`config.mk`:
```
export PLATFORM = ihp-sg13g2
export DESIGN_NAME = dpll_lock_detector
export DESIGN_NICKNAME = d
export VERILOG_FILES = /design/src/rtl/dpll_lock_detector.sv
export SDC_FILE = /design/constraint.sdc
export NUM_CORES = 1
export LEC_CHECK = 0
export ABC_AREA = 0
export BUFFER_PORTS_ARGS = -buffer_cell sg13g2_buf_2
export CAP_MARGIN = 20
export CORE_ASPECT_RATIO = 2
export CORE_UTILIZATION = 60
export CTS_CLUSTER_SIZE = 7
export DETAILED_ROUTE_END_ITERATION = 10
export PLACE_DENSITY = 0.81
export SKIP_CTS_REPAIR_TIMING = 1
export SYNTH_ARGS = -nofsm -noshare
export SYNTH_HDL_FRONTEND = slang
export SYNTH_SLANG_ARGS = --single-unit
```
`constraint.sdc`:
```
create_clock -name clk_i -period 2.85 [get_ports clk_i]
set_clock_uncertainty 0.2 [all_clocks]
set_input_delay 0.285 -clock clk_i [delete_from_list [all_inputs] [get_ports clk_i]]
set_output_delay 0.285 -clock clk_i [all_outputs]
set_load 0.01 [all_outputs]
```
`src/rtl/dpll_lock_detector.sv`:
```
`default_nettype none
// ============================================================================
// dpll_lock_detector : per-reference-period phase/correction observer with
//                      lock qualification state machine for the DPLL.
// Revision 1.0
// ============================================================================
module dpll_lock_detector #(
  parameter int CNT_W      = 12,
  parameter int PHASE_TOL  = 2,
  parameter int MAX_CORR   = 4,
  parameter int LOCK_CNT   = 8,
  parameter int UNLOCK_CNT = 2
) (
  input  logic             clk_i,
  input  logic             reset_i,
  input  logic             ref_i,
  input  logic             fb_i,
  input  logic             carry_i,
  input  logic             borrow_i,
  output logic             locked_o,
  output logic             meas_valid_o,
  output logic [CNT_W:0]   phase_err_o,
  output logic [CNT_W-1:0] period_len_o,
  output logic [7:0]       corr_count_o,
  output logic             ref_lost_o
);

  localparam logic [1:0] S_UNLOCKED = 2'd0;
  localparam logic [1:0] S_ACQUIRE  = 2'd1;
  localparam logic [1:0] S_LOCKED   = 2'd2;
  localparam logic [1:0] S_HOLD     = 2'd3;

  localparam logic [CNT_W-1:0] C_CNT_MAX  = '1;
  localparam logic [CNT_W:0]   C_TOL      = (CNT_W+1)'(PHASE_TOL);
  localparam logic [7:0]       C_CORR_MAX = 8'(MAX_CORR);
  localparam logic [7:0]       C_LOCK_N   = 8'(LOCK_CNT);
  localparam logic [7:0]       C_UNLOCK_N = 8'(UNLOCK_CNT);

  logic [2:0]       ref_sync_q, fb_sync_q;
  logic             ref_pulse_q, fb_pulse_q;
  logic [CNT_W-1:0] p_cnt_q, p_cnt_d;
  logic [CNT_W-1:0] fb_pos_q, fb_pos_d;
  logic             fb_seen_q, fb_seen_d;
  logic             fb_multi_q, fb_multi_d;
  logic [7:0]       corr_q, corr_d;
  logic             armed_q, armed_d;
  logic [1:0]       state_q, state_d;
  logic [7:0]       run_q, run_d;
  logic [7:0]       bad_q, bad_d;
  logic             locked_q, locked_d;
  logic             meas_valid_q, meas_valid_d;
  logic [CNT_W:0]   phase_err_q, phase_err_d;
  logic [CNT_W-1:0] period_len_q, period_len_d;
  logic [7:0]       corr_count_q, corr_count_d;
  logic             ref_lost_q, ref_lost_d;

  logic [CNT_W-1:0] w_period_len;
  logic [CNT_W-1:0] w_half;
  logic [CNT_W:0]   w_phase;
  logic [CNT_W:0]   w_phase_abs;
  logic [8:0]       w_corr_sum;
  logic [7:0]       w_corr_sat;
  logic [7:0]       w_corr_new;
  logic             w_good;
  logic [7:0]       w_run_inc;
  logic [7:0]       w_bad_inc;

  // Positions at or past half a period are read as feedback leading the next reference edge.
  always_comb begin
    w_period_len = p_cnt_q + CNT_W'(1);
    w_half       = w_period_len >> 1;
    w_phase      = (fb_pos_q < w_half) ? {1'b0, fb_pos_q}
                                       : ({1'b0, fb_pos_q} - {1'b0, w_period_len});
    w_phase_abs  = w_phase[CNT_W] ? ((CNT_W+1)'(0) - w_phase) : w_phase;
    w_corr_sum   = {1'b0, corr_q} + {8'd0, carry_i} + {8'd0, borrow_i};
    w_corr_sat   = w_corr_sum[8] ? 8'hFF : w_corr_sum[7:0];
    w_corr_new   = {7'd0, carry_i} + {7'd0, borrow_i};
    w_good       = fb_seen_q & ~fb_multi_q & (w_phase_abs <= C_TOL) & (corr_q <= C_CORR_MAX);
    w_run_inc    = run_q + 8'd1;
    w_bad_inc    = bad_q + 8'd1;
  end

  always_comb begin
    p_cnt_d      = p_cnt_q;
    fb_pos_d     = fb_pos_q;
    fb_seen_d    = fb_seen_q;
    fb_multi_d   = fb_multi_q;
    corr_d       = corr_q;
    armed_d      = armed_q;
    state_d      = state_q;
    run_d        = run_q;
    bad_d        = bad_q;
    meas_valid_d = 1'b0;
    phase_err_d  = phase_err_q;
    period_len_d = period_len_q;
    corr_count_d = corr_count_q;
    ref_lost_d   = ref_lost_q;

    if (ref_pulse_q) begin
      // A feedback edge or correction pulse coincident with the reference edge opens the new period.
      p_cnt_d    = '0;
      corr_d     = w_corr_new;
      fb_seen_d  = fb_pulse_q;
      fb_multi_d = 1'b0;
      fb_pos_d   = '0;
      ref_lost_d = 1'b0;
      armed_d    = 1'b1;
      if (armed_q) begin
        meas_valid_d = 1'b1;
        period_len_d = w_period_len;
        phase_err_d  = fb_seen_q ? w_phase : '0;
        corr_count_d = corr_q;
        case (state_q)
          S_UNLOCKED: begin
            if (w_good) begin
              if (C_LOCK_N <= 8'd1) begin
                state_d = S_LOCKED;
              end else begin
                state_d = S_ACQUIRE;
                run_d   = 8'd1;
              end
            end
          end
          S_ACQUIRE: begin
            if (w_good) begin
              run_d = w_run_inc;
              if (w_run_inc >= C_LOCK_N) begin
                state_d = S_LOCKED;
                run_d   = 8'd0;
              end
            end else begin
              state_d = S_UNLOCKED;
              run_d   = 8'd0;
            end
          end
          S_LOCKED: begin
            if (!w_good) begin
              if (C_UNLOCK_N <= 8'd1) begin
                state_d = S_UNLOCKED;
              end else begin
                state_d = S_HOLD;
                bad_d   = 8'd1;
              end
            end
          end
          default: begin
            if (w_good) begin
              state_d = S_LOCKED;
              bad_d   = 8'd0;
            end else begin
              bad_d = w_bad_inc;
              if (w_bad_inc >= C_UNLOCK_N) begin
                state_d = S_UNLOCKED;
                bad_d   = 8'd0;
              end
            end
          end
        endcase
      end
    end else begin
      if (p_cnt_q != C_CNT_MAX) begin
        p_cnt_d = p_cnt_q + CNT_W'(1);
      end
      corr_d = w_corr_sat;
      if (fb_pulse_q) begin
        if (!fb_seen_q) begin
          fb_pos_d  = p_cnt_q + CNT_W'(1);
          fb_seen_d = 1'b1;
        end else begin
          fb_multi_d = 1'b1;
        end
      end
      if (p_cnt_q == C_CNT_MAX) begin
        ref_lost_d = 1'b1;
        armed_d    = 1'b0;
        state_d    = S_UNLOCKED;
        run_d      = 8'd0;
        bad_d      = 8'd0;
      end
    end

    locked_d = (state_d == S_LOCKED) || (state_d == S_HOLD);
  end

  always_ff @(posedge clk_i or posedge reset_i) begin
    if (reset_i) begin
      ref_sync_q   <= '0;
      fb_sync_q    <= '0;
      ref_pulse_q  <= 1'b0;
      fb_pulse_q   <= 1'b0;
      p_cnt_q      <= '0;
      fb_pos_q     <= '0;
      fb_seen_q    <= 1'b0;
      fb_multi_q   <= 1'b0;
      corr_q       <= '0;
      armed_q      <= 1'b0;
      state_q      <= S_UNLOCKED;
      run_q        <= '0;
      bad_q        <= '0;
      locked_q     <= 1'b0;
      meas_valid_q <= 1'b0;
      phase_err_q  <= '0;
      period_len_q <= '0;
      corr_count_q <= '0;
      ref_lost_q   <= 1'b0;
    end else begin
      ref_sync_q   <= {ref_sync_q[1:0], ref_i};
      fb_sync_q    <= {fb_sync_q[1:0], fb_i};
      ref_pulse_q  <= ref_sync_q[1] & ~ref_sync_q[2];
      fb_pulse_q   <= fb_sync_q[1] & ~fb_sync_q[2];
      p_cnt_q      <= p_cnt_d;
      fb_pos_q     <= fb_pos_d;
      fb_seen_q    <= fb_seen_d;
      fb_multi_q   <= fb_multi_d;
      corr_q       <= corr_d;
      armed_q      <= armed_d;
      state_q      <= state_d;
      run_q        <= run_d;
      bad_q        <= bad_d;
      locked_q     <= locked_d;
      meas_valid_q <= meas_valid_d;
      phase_err_q  <= phase_err_d;
      period_len_q <= period_len_d;
      corr_count_q <= corr_count_d;
      ref_lost_q   <= ref_lost_d;
    end
  end

  assign locked_o     = locked_q;
  assign meas_valid_o = meas_valid_q;
  assign phase_err_o  = phase_err_q;
  assign period_len_o = period_len_q;
  assign corr_count_o = corr_count_q;
  assign ref_lost_o   = ref_lost_q;

endmodule
`default_nettype wire

```
* After elaboration in Yosys (flattened, before gate mapping)
Index checks and enable logic that the tools add are counted.
Word-level totals: logic and storage cells 108, input port bits 6, output and inout bits 36, register bits after elaboration 97
Operators by class: muxes and demuxes 44, $lt $le $gt $ge 5, bitwise operators 8, reduce and logical (&&, ||, !) cells 12, add/subtract/negate cells 8, equal/unequal tests 12
Operators by type and width (number):
- 2-to-1 mux 8 bit | 13
- 2-to-1 mux 12 bit | 5
- 2-to-1 mux 13 bit | 3
- case mux 8 bit (2 select lines) | 2
- 2-to-1 mux 2 bit | 9
- adder 8 x 1 -> 8 bit (second input constant) | 2
- <= comparator 13 x 2 -> 1 bit (second input constant) | 1
- subtractor 1 x 13 -> 13 bit (first input constant) | 1
- subtractor 12 x 12 -> 13 bit | 1
- adder 12 x 1 -> 12 bit (second input constant) | 1
- equality test 12 bit (second input constant) | 1
- < comparator 12 x 11 -> 1 bit | 1
- inequality test 12 bit (second input constant) | 1
- 2-to-1 mux 1 bit | 11
- adder 8 x 1 -> 9 bit | 1
- adder 9 x 1 -> 9 bit | 1
- greater-or-equal comparator 8 x 2 -> 1 bit (second input constant) | 1
- greater-or-equal comparator 8 x 4 -> 1 bit (second input constant) | 1
- <= comparator 8 x 3 -> 1 bit (second input constant) | 1
- AND reduction 4 bit | 2
- nonzero test 2 bit | 4
- equality test 2 bit (second input constant) | 3
- inequality test 3 bit (second input constant) | 2
- case mux 2 bit (3 select lines) | 1
- other kinds (11) | 20

* Logic depth before layout (Yosys ltp)
Gate-level depths: netlist of the first run.
depth after elaboration 14, depth in mapped cells 18, mapped depth without buffers 13

* Worst setup path after synthesis of the first run
Ideal clock, no wire load.
path kind register to register, start point register p_cnt_q[0], end point register run_q[1], path slack 254 ps, buffers on the path 4, data required time 2532 ps, arrival 2278 ps, stages on the path, launching flop included 18, setup time 118 ps, clock period less this slack 2596 ps, cells stage by stage dfrbpq_1 -> buf_8 -> nand4_1 -> buf_2 -> nor2_1 -> xnor2_1 -> buf_2 -> mux2_1 -> nor3_1 -> a221oi_1 -> a221oi_1 -> or4_1 -> nand4_1 -> a221oi_1 -> o21ai_1 -> buf_2 -> nor4_1 -> nand3b_1
On the way: word-level cells in the longest chain between the ends 12, elaborated cells between the ends (all ways) 17, those cells by class add/sub (3); order compare (2); eq/ne (2); mux (6); bitwise (2); reduce/logical (2)
RTL lines:
- start: declaration | RTL line 41 | logic [CNT_W-1:0] p_cnt_q, p_cnt_d;
- start signal: assignment | RTL line 211 | p_cnt_q <= p_cnt_d;
- adder 12 x 1 -> 12 bit | RTL line 70 | w_period_len = p_cnt_q + CNT_W'(1);
- subtractor 12 x 12 -> 13 bit or < comparator 12 x 11 -> 1 bit (tied branches) | RTL line 73, 72
- 2-to-1 mux 13 bit | RTL line 72 | w_phase = (fb_pos_q < w_half) ? {1'b0, fb_pos_q}
- subtractor 1 x 13 -> 13 bit | RTL line 74 | w_phase_abs = w_phase[CNT_W] ? ((CNT_W+1)'(0) - w_phase) : w_phase;
- 2-to-1 mux 13 bit | RTL line 74
- <= comparator 13 x 2 -> 1 bit | RTL line 78 | w_good = fb_seen_q & ~fb_multi_q & (w_phase_abs <= C_TOL) & (corr_q <= C_CORR_MAX);
- AND 1 bit (2 in series) | RTL line 78
- 2-to-1 mux 8 bit | RTL line 125 | if (w_good) begin
- case mux 8 bit (2 select lines) | RTL line 113 | case (state_q)
- 2-to-1 mux 8 bit | RTL line 108 | if (armed_q) begin
- 2-to-1 mux 8 bit | RTL line 99 | if (ref_pulse_q) begin
- end signal: assignment | RTL line 218 | run_q <= run_d;
- end: declaration | RTL line 48 | logic [7:0] run_q, run_d;
Several ways; a longest one is shown, not always the timed one. The select of a mux whose other input is x is not followed. A chain may end at the register's enable or synchronous reset.

* Worst setup path after layout of the first run
start point register p_cnt_q[0], end point register state_q[0]
On the way: word-level cells in the longest chain between the ends 12, elaborated cells between the ends (all ways) 18, those cells by class add/sub (3); order compare (2); eq/ne (1); mux (10); bitwise (2)
RTL lines:
- adder 12 x 1 -> 12 bit | RTL line 70
- subtractor 12 x 12 -> 13 bit or < comparator 12 x 11 -> 1 bit (tied branches) | RTL line 73, 72
- 2-to-1 mux 13 bit | RTL line 72
- subtractor 1 x 13 -> 13 bit | RTL line 74
- 2-to-1 mux 13 bit | RTL line 74
- <= comparator 13 x 2 -> 1 bit | RTL line 78
- AND 1 bit (2 in series) | RTL line 78
- 2-to-1 mux 2 bit (on tied branches)
- case mux 2 bit (3 select lines) | RTL line 113
- 2-to-1 mux 2 bit | RTL line 108
- 2-to-1 mux 2 bit * | RTL line 99
- via state_d[0] | RTL line 47 | logic [1:0] state_q, state_d;
- end signal: assignment | RTL line 217 | state_q <= state_d;
- end: declaration | RTL line 47
Mark *: on every way through the listed nets, which the timed path passes. The rest lies on a longest branch.

==> summary.md, run 1 <==
| Metric | Value |
|---|---|
| Grt total ovfl | 0 |
| Leakage | ~360 nW |
| Vias per Instance | ~7 |
| Routed via count | 6,165 |
| Die width | around 130 um |
| Core area | around 17,000 um2 |
| Cell area after synthesis | 10,400 um2 |
| Die Span Y | approximately 220 um |
| Multiplexer area fraction after synthesis | under 10% |
| Vias in the first global route | approximately 5,400 |
| Critical Path AT | 2.73 ns |
| Syn Area/Cell | around 14 um2 |
| IO Port Bufs | 41 |
| Max clock buf depth | 2 |
| Status | finished, violations left |
| Final hold slack | -0.00149 ns |
| Flops & latches, synth | 84 |
| CP Class | flop to flop |
| DRC violations left | 0 |
| Dpl cell area | 11,000 um2 |
| Routed wire length | between 20,000 and 25,000 um |
| GRT Total Usage | between 10% and 20% |
| CP delay by family, top | compound AO/OA/AOI/OAI gates |
| Least-Margin Pin Slew | 0.368 ns |
| Largest stage delay on the critical path | roughly 0.23 ns |
| Final hold violation count | 1 |
| Largest net degree at the start of global routing | 17 |
| Placed insts | 817 |
| Metal2 WL | about 13,000 um |
| WP data required | 2.83 ns |
| Initial Util | ~62% |
| Initial antenna violation count | 0 |
| Fin crit share | 96.5% |
| Die area | between 20,000 and 30,000 um2 |
| Fmax | around 360 MHz |
| First-pass GRT wire length | approximately 36,000 um |
| Io pins | 42 |
| DR pass1 iterations | 5 |
| CTS sink cnt | 84 |
| Crit end category | flop |
| Num CTS Buffers | 17 |
| Metal3 routed WL | about 7600 um |
| Synth unique cells | 37 |
| Post-synthesis compound-gate area fraction | approximately 17% |
| Post-synthesis xor/xnor area fraction | under 10% |
| Slowest CP cell | dfrbpq_2 |
| Slew HR | 85.3% |
| Filler Cell Count | 771 |
| Num rows | 48 |
| Drt wl/cell | ~27 um |
| Highest Signal Layer | Metal5 |
| # setup viols final | 0 |
| Synth top area cells | dfrbpq_1, o21ai_1, a21oi_1 |
| Skew-Pair Late Insertion Delay | ~0.3 ns |
| CP Cell Sequence | buf_8, nand4_1, buf_4, nor2_1, xnor2_1, o21ai_1, a21o_1, a221oi_1, buf_2, nand3_1, a22oi_1, nand3_1, a221oi_1, o21ai_1, buf_2, or3_1, nand3b_1 |
| Final Cell Area | 12,300 um2 |
| Failing checks | negative hold slack, max-fanout violations |
| Startpoint Class | flop |
| Nets | 880 |
| Root buffer cell | buf_8 |
| Crit path time final | 2.75 ns |
| Initial DRC count | 614 |
| Area Growth Syn to Fin | 18.2% |
| Main combinational cell family by area after synthesis | simple AND/OR/NAND/NOR gates |
| H-tree levels | 4 |
| Mapped Nets | approximately 730 |
| Max-fanout violation count | 1 |
| Gpl congestion | a little under 0.5 |
| Clock-pin slew of the registers on the worst-case setup and hold paths | approximately 0.030 ns |
| Simple logic cell fraction of the synthesized area | approximately 27% |
| Min-Delay Path Class | flop to flop |
| Synth Flop Type | dfrbpq_1 |
| Post-route ant nets | 0 |
| Max Cap Violations | 0 |
| Power after layout | around 4.7 mW |
| CP Buf/Inv Count | 4 |
| Pwr/cell area | approximately 380 nW/um2 |
| Slew Limit Fails | 0 |
| Fin cells | about 880 |
| CTS tree | done |
| Metal4 wire len | 3240 um |
| Well tap count | 0 |
| Sequential fraction of the synthesis area | a little under 40% |
| HPWL after DPL | ~18,000 um |
| Max IR drop VDD | about 0.0043 V |
| Post-synth top area share | 39.5% |
| CP max FO | 8 |
| Mapped Cells | a little over 700 |
| Yosys warnings | 1 |
| Inserted Diodes | 0 |
| Share of cells above drive strength 1 | between 10% and 20% |
| Yosys top cell by area | dfrbpq_1 |
## routing by layer
| layer | up-vias | track usage (%) |
|---|---|---|
| Metal1 | 2911 | - |
| Metal2 | 2771 | 32.3 |
| Metal3 | 475 | 12.7 |
| Metal4 | 8 | 2.51 |
| Metal5 | - | 0 |
## layout by cell type (no fill, tap or decap), types with 20 or more instances in the layout
master,count
xnor2_1,31
nand2_1,68
a221oi_1,20
dfrbpq_1,76
buf_2,56
inv_1,43
o21ai_1,65
a21oi_1,60
buf_1,128
nand3_1,26
nor2_1,70
## report_power, final
part / switching, mW / internal (mW)
clock network: 0.394 / 0.852
logic: 0.810 / 0.650
registers: 0.103 / 1.86
## per-stage QoR
stage / hold slack, ns / setup WS (ns) / util (%) / TNS, ns
finish: -0.00149 / 0.0984 / 73.2 / 0
global route: 0.00869 / -0.0409 / 73.2 / -0.159
CTS: -0.133 / 0.0163 / 70.5 / 0
detailed placement: -0.0123 / 0.0343 / 65.7 / 0
global placement: -0.0110 / 0.0974 / 65.7 / 0
floorplan: -0.0164 / 0.254 / - / 0
## cell usage after synthesis, types with 19 or more instances
cell	instances
dfrbpq_1	84
nor2_1	70
nand2_1	68
o21ai_1	65
a21oi_1	63
buf_1	41
inv_1	31
xnor2_1	31
nand3_1	26
a221oi_1	20
nand2b_1	19
nor3_1	19
## state kept, by name (all words and copies together) (netlist names), 3 cells and up
name,cells
corr_count_o,8
corr_q,8
fb_pos_q,12
fb_sync_q,3
p_cnt_q,12
period_len_o,12
phase_err_o,13
ref_sync_q,3
run_q,3
## final timing paths
| path | startpoint | end | slack [ns] | cells past startpoint |
|---|---|---|---|---|
| min | ref_sync_q[0] | ref_sync_q[1] | -0.001 | 0 |
| max in group asynchronous | reset_i | p_cnt_q[5] | 1.67 | 5 |
| max reg2reg | p_cnt_q[0] | state_q[0] | 0.1 | 17 |
| min in group asynchronous | reset_i | phase_err_o[11] | 0.16 | 2 |
| max | p_cnt_q[0] | state_q[0] | 0.1 | 17 |
| min reg2reg | ref_sync_q[0] | ref_sync_q[1] | -0.001 | 0 |
## area by class of cell
cell class	count	area (um2)	area share, %
Clock buffer	17	749	6.09
Clock inverter	12	65.3	0.531
Inverter	32	176	1.43
Multi-Input combinational cell	546	5580	45.3
Sequential cell	84	4130	33.6
Timing Repair Buffer	193	1610	13.1
## kinds of logic (layout without fill, tap and decap cells)
logic type,count (synthesis),after routing
multiplexers,16,16
buffers and inverters,97,254
AND/OR/NAND/NOR,312,312
XOR/XNOR,39,39
flip-flops,84,84
AO/OA/AOI/OAI,179,179
Note: power is estimated with default switching activity, not from simulation.
==> run 2: changes to the inputs <==
--- a/config.mk
+++ b/config.mk
@@ -9,10 +9,10 @@
 export BUFFER_PORTS_ARGS = -buffer_cell sg13g2_buf_2
 export CAP_MARGIN = 20
 export CORE_ASPECT_RATIO = 2
-export CORE_UTILIZATION = 60
+export CORE_UTILIZATION = 61
 export CTS_CLUSTER_SIZE = 7
 export DETAILED_ROUTE_END_ITERATION = 10
-export PLACE_DENSITY = 0.81
+export PLACE_DENSITY = 0.83
 export SKIP_CTS_REPAIR_TIMING = 1
 export SYNTH_ARGS = -nofsm -noshare
 export SYNTH_HDL_FRONTEND = slang
==> summary.md, run 2 (synthesis results as in run 1) <==
| Metric | Value |
|---|---|
| Critical Path AT | 2.73 ns (about the same) |
| Final Cell Area | 12,300 um2 (about the same) |
| Grt total ovfl | 0 (unchanged) |
| Fin cells | 880 (was 884) |
| CP Class | flop to flop (unchanged) |
| Io pins | 42 (unchanged) |
| Least-Margin Pin Slew | 0.339 ns (was 0.368 ns) |
| RR Startpoint | p_cnt_q[0] (unchanged) |
| Root buffer cell | buf_8 (unchanged) |
| First-pass GRT wire length | 36,500 um (was 35,800 um) |
| HPWL after DPL | 18,600 um (was 18,100 um) |
| Dpl cell area | 11,000 um2 (about the same) |
| IO Port Bufs | 41 (unchanged) |
| Failing checks | negative hold slack, max-fanout violations (unchanged) |
| Initial DRC count | 751 (was 614) |
| R2r setup slk | 0.1 ns (about the same) |
| Slew Limit Fails | 0 (unchanged) |
| Slew HR | 86.5% (was 85.3%) |
| Routed wire length | 24,400 um (was 23,800 um) |
| Num CTS Buffers | 17 (unchanged) |
| Die area | 28,000 um2 (was 28,400 um2) |
| Post-route ant nets | 0 (unchanged) |
| Largest net degree at the start of global routing | 17 (unchanged) |
| Die Span Y | 220 um (was 221 um) |
| Skew-Pair Late Insertion Delay | 0.30 ns (about the same) |
| Final hold violation count | 1 (unchanged) |
| FF+latch area | 4130 um2 (about the same) |
| Commonest non-fill, non-tap cells in the layout | buf_1, dfrbpq_1, nand2_1 (was buf_1, dfrbpq_1, nor2_1) |
| Max Cap Violations | 0 (unchanged) |
| Placed insts | 812 (was 817) |
| Num rows | 48 (unchanged) |
| Crit path from | p_cnt_q[0] (unchanged) |
| Max clock buf depth | 2 (unchanged) |
| Inserted Diodes | 0 (unchanged) |
| Share of cells above drive strength 1 | 13.8% (was 12.1%) |
| Crit end category | flop (unchanged) |
| Area of the multi-input gates | 5610 um2 (was 5580 um2) |
| Drt wl/cell | 27.7 um (was 26.9 um) |
| Startpoint Class | flop (unchanged) |
| GRT Total Usage | 11.7% (was 11.3%) |
| Crit path time final | 2.75 ns (about the same) |
| Vias in the first global route | 5,411 (was 5,381) |
| Nets | 876 (was 880) |
| Vias per Instance | 7.10 (was 6.97) |
| Initial antenna violation count | 0 (unchanged) |
| Fmax | 363 MHz (about the same) |
| Clock-pin slew of the registers on the worst-case setup and hold paths | 0.03 ns (about the same) |
| Fin crit share | 96.6% (was 96.5%) |
| Die width | 127 um (was 128 um) |
| Fin Setup TNS | 0 ns (unchanged) |
| Filler Cell Count | 742 (was 771) |
| CP max FO | 7 (was 8) |
| Leakage | 356 nW (was 363 nW) |
| CTS tree | done (unchanged) |
| Min-Delay Path Class | flop to flop (unchanged) |
| Gpl congestion | 0.511 (was 0.486) |
| Initial Util | 62.6% (was 61.9%) |
| Max IR drop VDD | 0.00745 V (was 0.00426 V) |
| Area Growth Syn to Fin | 18.0% (was 18.2%) |
| # setup viols final | 0 (unchanged) |
| DR pass1 iterations | 5 (unchanged) |
| WP data required | 2.82 ns (was 2.83 ns) |
| Crit path to | state_q[0] (unchanged) |
| Final hold slack | -0.00331 ns (was -0.00149 ns) |
| RR Endpoint | state_q[0] (unchanged) |
| Pwr/cell area | 382 nW/um2 (was 380 nW/um2) |
| Routed via count | 6,244 (was 6,165) |
| Largest register FFs | 13 (unchanged) |
| Commonest non-fill, non-tap cell in the layout | buf_1 (unchanged) |
| Max-fanout violation count | 1 (unchanged) |
| Worst R2R Path Depth | 16 (was 17) |
| CTS sink cnt | 84 (unchanged) |
| Status | finished, violations left (unchanged) |
| H-tree levels | 4 (unchanged) |
| Well tap count | 0 (unchanged) |
| DRC violations left | 0 (unchanged) |
| Core area | 16,600 um2 (was 16,800 um2) |
==> run 2: stage by stage <==
step	total power [mW]	setup slack (ns)	util, %	hold slack, ns
6_report	4.70	0.0964	73.9	-0.00331
5_1_grt	4.90	-0.0490	73.9	0.00501
4_1_cts	4.54	-0.113	70.9	-0.138
3_5_place_dp	3.28	-0.104	66.0	-0.0135
3_3_place_gp	3.23	0.0156	66.0	-0.00940
2_1_floorplan	2.88	0.254	-	-0.0164
==> run 2: how the worst min path moves through the flow <==
stage,endpoint,slack [ns],from,depth (start not counted)
floorplan,fb_sync_q[1],-0.02,fb_sync_q[0],0
global placement,ref_sync_q[1],-0.009,ref_sync_q[0],0
detailed placement,fb_sync_q[1],-0.01,fb_sync_q[0],0
CTS,ref_sync_q[0],-0.14,ref_i,1
global route,fb_sync_q[1],0.005,fb_sync_q[0],0
finish,fb_sync_q[1],-0.003,fb_sync_q[0],0
==> run 2: layout make-up <==
class,instances,area share [%]
sequential,84,33.6
multi-input combinational,546,45.6
inverter,32,1.45
clock inverter,12,0.531
timing repair buffer,189,12.7
clock buffer,17,6.10
==> run 2: worst max-delay path: stages (launching register included) <==
cell and delay [ns]:
dfrbpq_2 0.21, nand2b_2 0.12, a221oi_1 0.20, buf_2 0.15
nor4_1 0.07, or3_1 0.19, a21o_2 0.17, buf_1 0.09
a21oi_2 0.12, xnor2_1 0.18, nand3b_1 0.14, mux4_1 0.26
o21ai_1 0.15, buf_2 0.12, nand2_2 0.08, o21ai_1 0.10
nand3b_1 0.09
==> run 2: report_power, final <==
group / internal (mW) / switching, mW / total (mW)
clock network: 0.852 / 0.390 / 1.24
registers: 1.86 / 0.109 / 1.97
logic: 0.648 / 0.833 / 1.48
total: 3.36 / 1.33 / 4.70
==> run 2: per-layer routing <==
layer | wire [um] | global-route usage [%] | part of all wire [%]
Metal2 | 12600 | 34.3 | 52
Metal3 | 7770 | 12.4 | 32
Metal4 | 4030 | 2.91 | 17
Metal5 | 10 | 0 | 0.041
==> run 3: changes to the inputs <==
--- a/config.mk
+++ b/config.mk
@@ -6,7 +6,7 @@
 export NUM_CORES = 1
 export LEC_CHECK = 0
 export ABC_AREA = 0
-export BUFFER_PORTS_ARGS = -buffer_cell sg13g2_buf_2
+export BUFFER_PORTS_ARGS = -buffer_cell sg13g2_buf_4
 export CAP_MARGIN = 20
 export CORE_ASPECT_RATIO = 2
 export CORE_UTILIZATION = 61
==> summary.md, run 3 (synthesis results as in run 1) <==
| Metric | Value |
|---|---|
| Share of cells above drive strength 1 | 12.8% (was 13.8%) |
| CP delay by family, top | compound AO/OA/AOI/OAI gates (unchanged) |
| Metal2 Track Usage GR | 35.6% (was 34.3%) |
| Skew-Pair Late Insertion Delay | 0.30 ns (about the same) |
| Least-Margin Pin Slew | 0.392 ns (was 0.339 ns) |
| Root buffer cell | buf_8 (unchanged) |
| Int Pwr | 3.42 mW (was 3.36 mW) |
| Crit path time final | 2.88 ns (was 2.75 ns) |
| WHS Path Cells | 0 (unchanged) |
| Pwr/cell area | 382 nW/um2 (about the same) |
| Filler Cell Count | 721 (was 742) |
| Metal4 wire len | 3710 um (was 4030 um) |
| Metal2 WL | 13,100 um (was 12,600 um) |
| GRT Metal3 Usage | 12.5% (was 12.4%) |
| Commonest non-fill, non-tap cell in the layout | buf_1 (unchanged) |
| CP max FO | 6 (was 7) |
| Final hold slack | -0.00168 ns (was -0.00331 ns) |
| Io pins | 42 (unchanged) |
| Routed via count | 6,239 (was 6,244) |
| R2r setup slk | -0.03 ns (was 0.1 ns) |
| Startpoint Class | flop (unchanged) |
| Min setup slack post-route | -0.0315 ns (was 0.0964 ns) |
| CP Class | flop to flop (unchanged) |
| H-tree levels | 4 (unchanged) |
| CP Cell Sequence | nand3b_1, a21oi_2, or4_1, a221oi_1, buf_1, buf_1, a21o_2, a221oi_1, a221oi_1, buf_1, xnor2_1, a22oi_1, nand3b_1, buf_2, a221oi_1, nand3b_1 (was nand2b_2, a221oi_1, buf_2, nor4_1, or3_1, a21o_2, buf_1, a21oi_2, xnor2_1, nand3b_1, mux4_1, o21ai_1, buf_2, nand2_2, o21ai_1, nand3b_1) |
| Die width | 127 um (unchanged) |
| Sequential cell fraction of total power | 41.5% (was 42.0%) |
| Final hold violation count | 2 (was 1) |
| Slew Limit Fails | 0 (unchanged) |
| RR Startpoint | p_cnt_q[0] (unchanged) |
| Gr busiest metal | Metal2 (unchanged) |
| Inserted Diodes | 0 (unchanged) |
| Largest stage delay on the critical path | 0.28 ns (was 0.26 ns) |
| Die area | 28,000 um2 (unchanged) |
| Gpl congestion | 0.505 (was 0.511) |
| Failing checks | negative hold slack, max-fanout violations, negative setup slack (was negative hold slack, max-fanout violations) |
| Worst R2R Path Depth | 16 (unchanged) |
| Max Cap Violations | 0 (unchanged) |
| GRT Total Usage | 12.0% (was 11.7%) |
| CTS tree | done (unchanged) |
| Clock network power share | 26.1% (was 26.4%) |
| Commonest non-fill, non-tap cells in the layout | buf_1, dfrbpq_1, nand2_1, nor2_1, o21ai_1 (was buf_1, dfrbpq_1, nand2_1) |
| Max IR drop VDD | 0.00371 V (was 0.00745 V) |
| Final Cell Area | 12,500 um2 (was 12,300 um2) |
| Min-delay src | fb_sync_q[0] (unchanged) |
| Clock-pin slew of the registers on the worst-case setup and hold paths | 0.03 ns (about the same) |
| Initial DRC count | 853 (was 751) |
| Final core occ | 75.0% (was 73.9%) |
| RR Endpoint | run_q[2] (was state_q[0]) |
| Sw frac | 28.1% (was 28.4%) |
| Fin crit share | 101% (was 96.6%) |
| NetSw | 1.34 mW (was 1.33 mW) |
| Slowest CP cell | a221oi_1 (was mux4_1) |
| CP Depth | 16 (unchanged) |
| Grt total ovfl | 0 (unchanged) |
| Drt wl/cell | 28.2 um (was 27.7 um) |
| DRC violations left | 0 (unchanged) |
| Metal4 usage | 2.73% (was 2.91%) |
| Slew HR | 84.4% (was 86.5%) |
| Max-fanout violation count | 1 (unchanged) |
| Largest net degree at the start of global routing | 17 (unchanged) |
| Num rows | 48 (unchanged) |
| Min-Delay Path Class | flop to flop (unchanged) |
| Crit-path most repeated cell | a221oi_1 |
| HPWL after DPL | 18,700 um (was 18,600 um) |
| Well tap count | 0 (unchanged) |
| CTS sink cnt | 84 (unchanged) |
| First-pass GRT wire length | 37,200 um (was 36,500 um) |
| Fin Setup TNS | -0.0315 ns (was 0 ns) |
| RSZ-0062 raised after global routing | true |
| Largest register FFs | 13 (unchanged) |
| Metal3 routed WL | 7780 um (was 7770 um) |
| Dpl cell area | 11,200 um2 (was 11,000 um2) |
| Area Growth Syn to Fin | 19.8% (was 18.0%) |
| Initial antenna violation count | 0 (unchanged) |
| Die Span Y | 220 um (unchanged) |
| Post-route ant nets | 0 (unchanged) |
| Vias per Instance | 7.12 (was 7.10) |
| Core area | 16,600 um2 (unchanged) |
| Combinational power share | 32.3% (was 31.5%) |
| Placed insts | 809 (was 812) |
| Num CTS Buffers | 17 (unchanged) |
| IO Port Bufs | 41 (unchanged) |
| Critical Path AT | 2.86 ns (was 2.73 ns) |
| Fmax | 347 MHz (was 363 MHz) |
| DR pass1 iterations | 4 (was 5) |
| Leakage | 352 nW (was 356 nW) |
| # setup viols final | 1 (was 0) |
| Fin cells | 876 (was 880) |
| Routed wire length | 24,700 um (was 24,400 um) |
| Status | finished, violations left (unchanged) |
| WP data required | 2.83 ns (was 2.82 ns) |
| Worst Hold Path EP | fb_sync_q[1] (unchanged) |
| CP Buf/Inv Count | 4 (was 3) |
| Initial Util | 62.6% (unchanged) |
| Vias in the first global route | 5,432 (was 5,411) |
| Pre-CTS WS | -0.0889 ns (was -0.104 ns) |
| Max clock buf depth | 2 (unchanged) |
| Crit end category | flop (unchanged) |
| Nets | 872 (was 876) |
[run 3: cell types whose count changed in the layout (fill, tap and decap cells not counted), moves of 2 or more]
| cell | delta |
|---|---|
| buf_4 | +43 |
| a21oi_2 | -3 |
| buf_2 | -47 |
| buf_8 | +2 |
| a21oi_1 | +3 |
[run 3: final cells by class]
class	instances	area, um2	share of cell area, %
inverter	32	181	1.45
timing repair buffer	185	1790	14.3
multi-input combinational	546	5570	44.6
sequential	84	4130	33.1
clock buffer	17	749	6.00
clock inverter	12	65.3	0.523
[run 3: how the worst max path moves through the flow]
stage / to / slack [ns] / startpoint
after floorplan: run_q[1] / 0.25 / p_cnt_q[0]
after global placement: bad_q[0] / 0.03 / p_cnt_q[2]
after detailed placement: run_q[1] / -0.09 / p_cnt_q[0]
after CTS: run_q[1] / -0.11 / p_cnt_q[0]
after global routing: run_q[2] / -0.16 / p_cnt_q[1]
final: run_q[2] / -0.03 / p_cnt_q[0]
[run 3: metrics by stage]
stage | hold WS (ns) | total power [mW]
detailed placement | -0.0106 | 3.35
CTS | -0.142 | 4.61
global placement | -0.0117 | 3.30
global route | 0.00314 | 4.96
finish | -0.00168 | 4.76
floorplan | -0.0164 | 2.88
[run 3: routing by layer]
layer   part of all wire [%]  vias up
Metal1                     -     2898
Metal2                    53     2832
Metal3                    31      501
Metal4                    15        8
Metal5                  0.22        -
[run 3: power groups by stage]
stage               registers, mW  logic (mW)  clock network [mW]
global placement             1.98        1.32                   0
finish                       1.98        1.54                1.25
floorplan                    1.96       0.924                   0
CTS                          1.97        1.38                1.26
global route                 2.00        1.65                1.31
detailed placement           1.98        1.37                   0
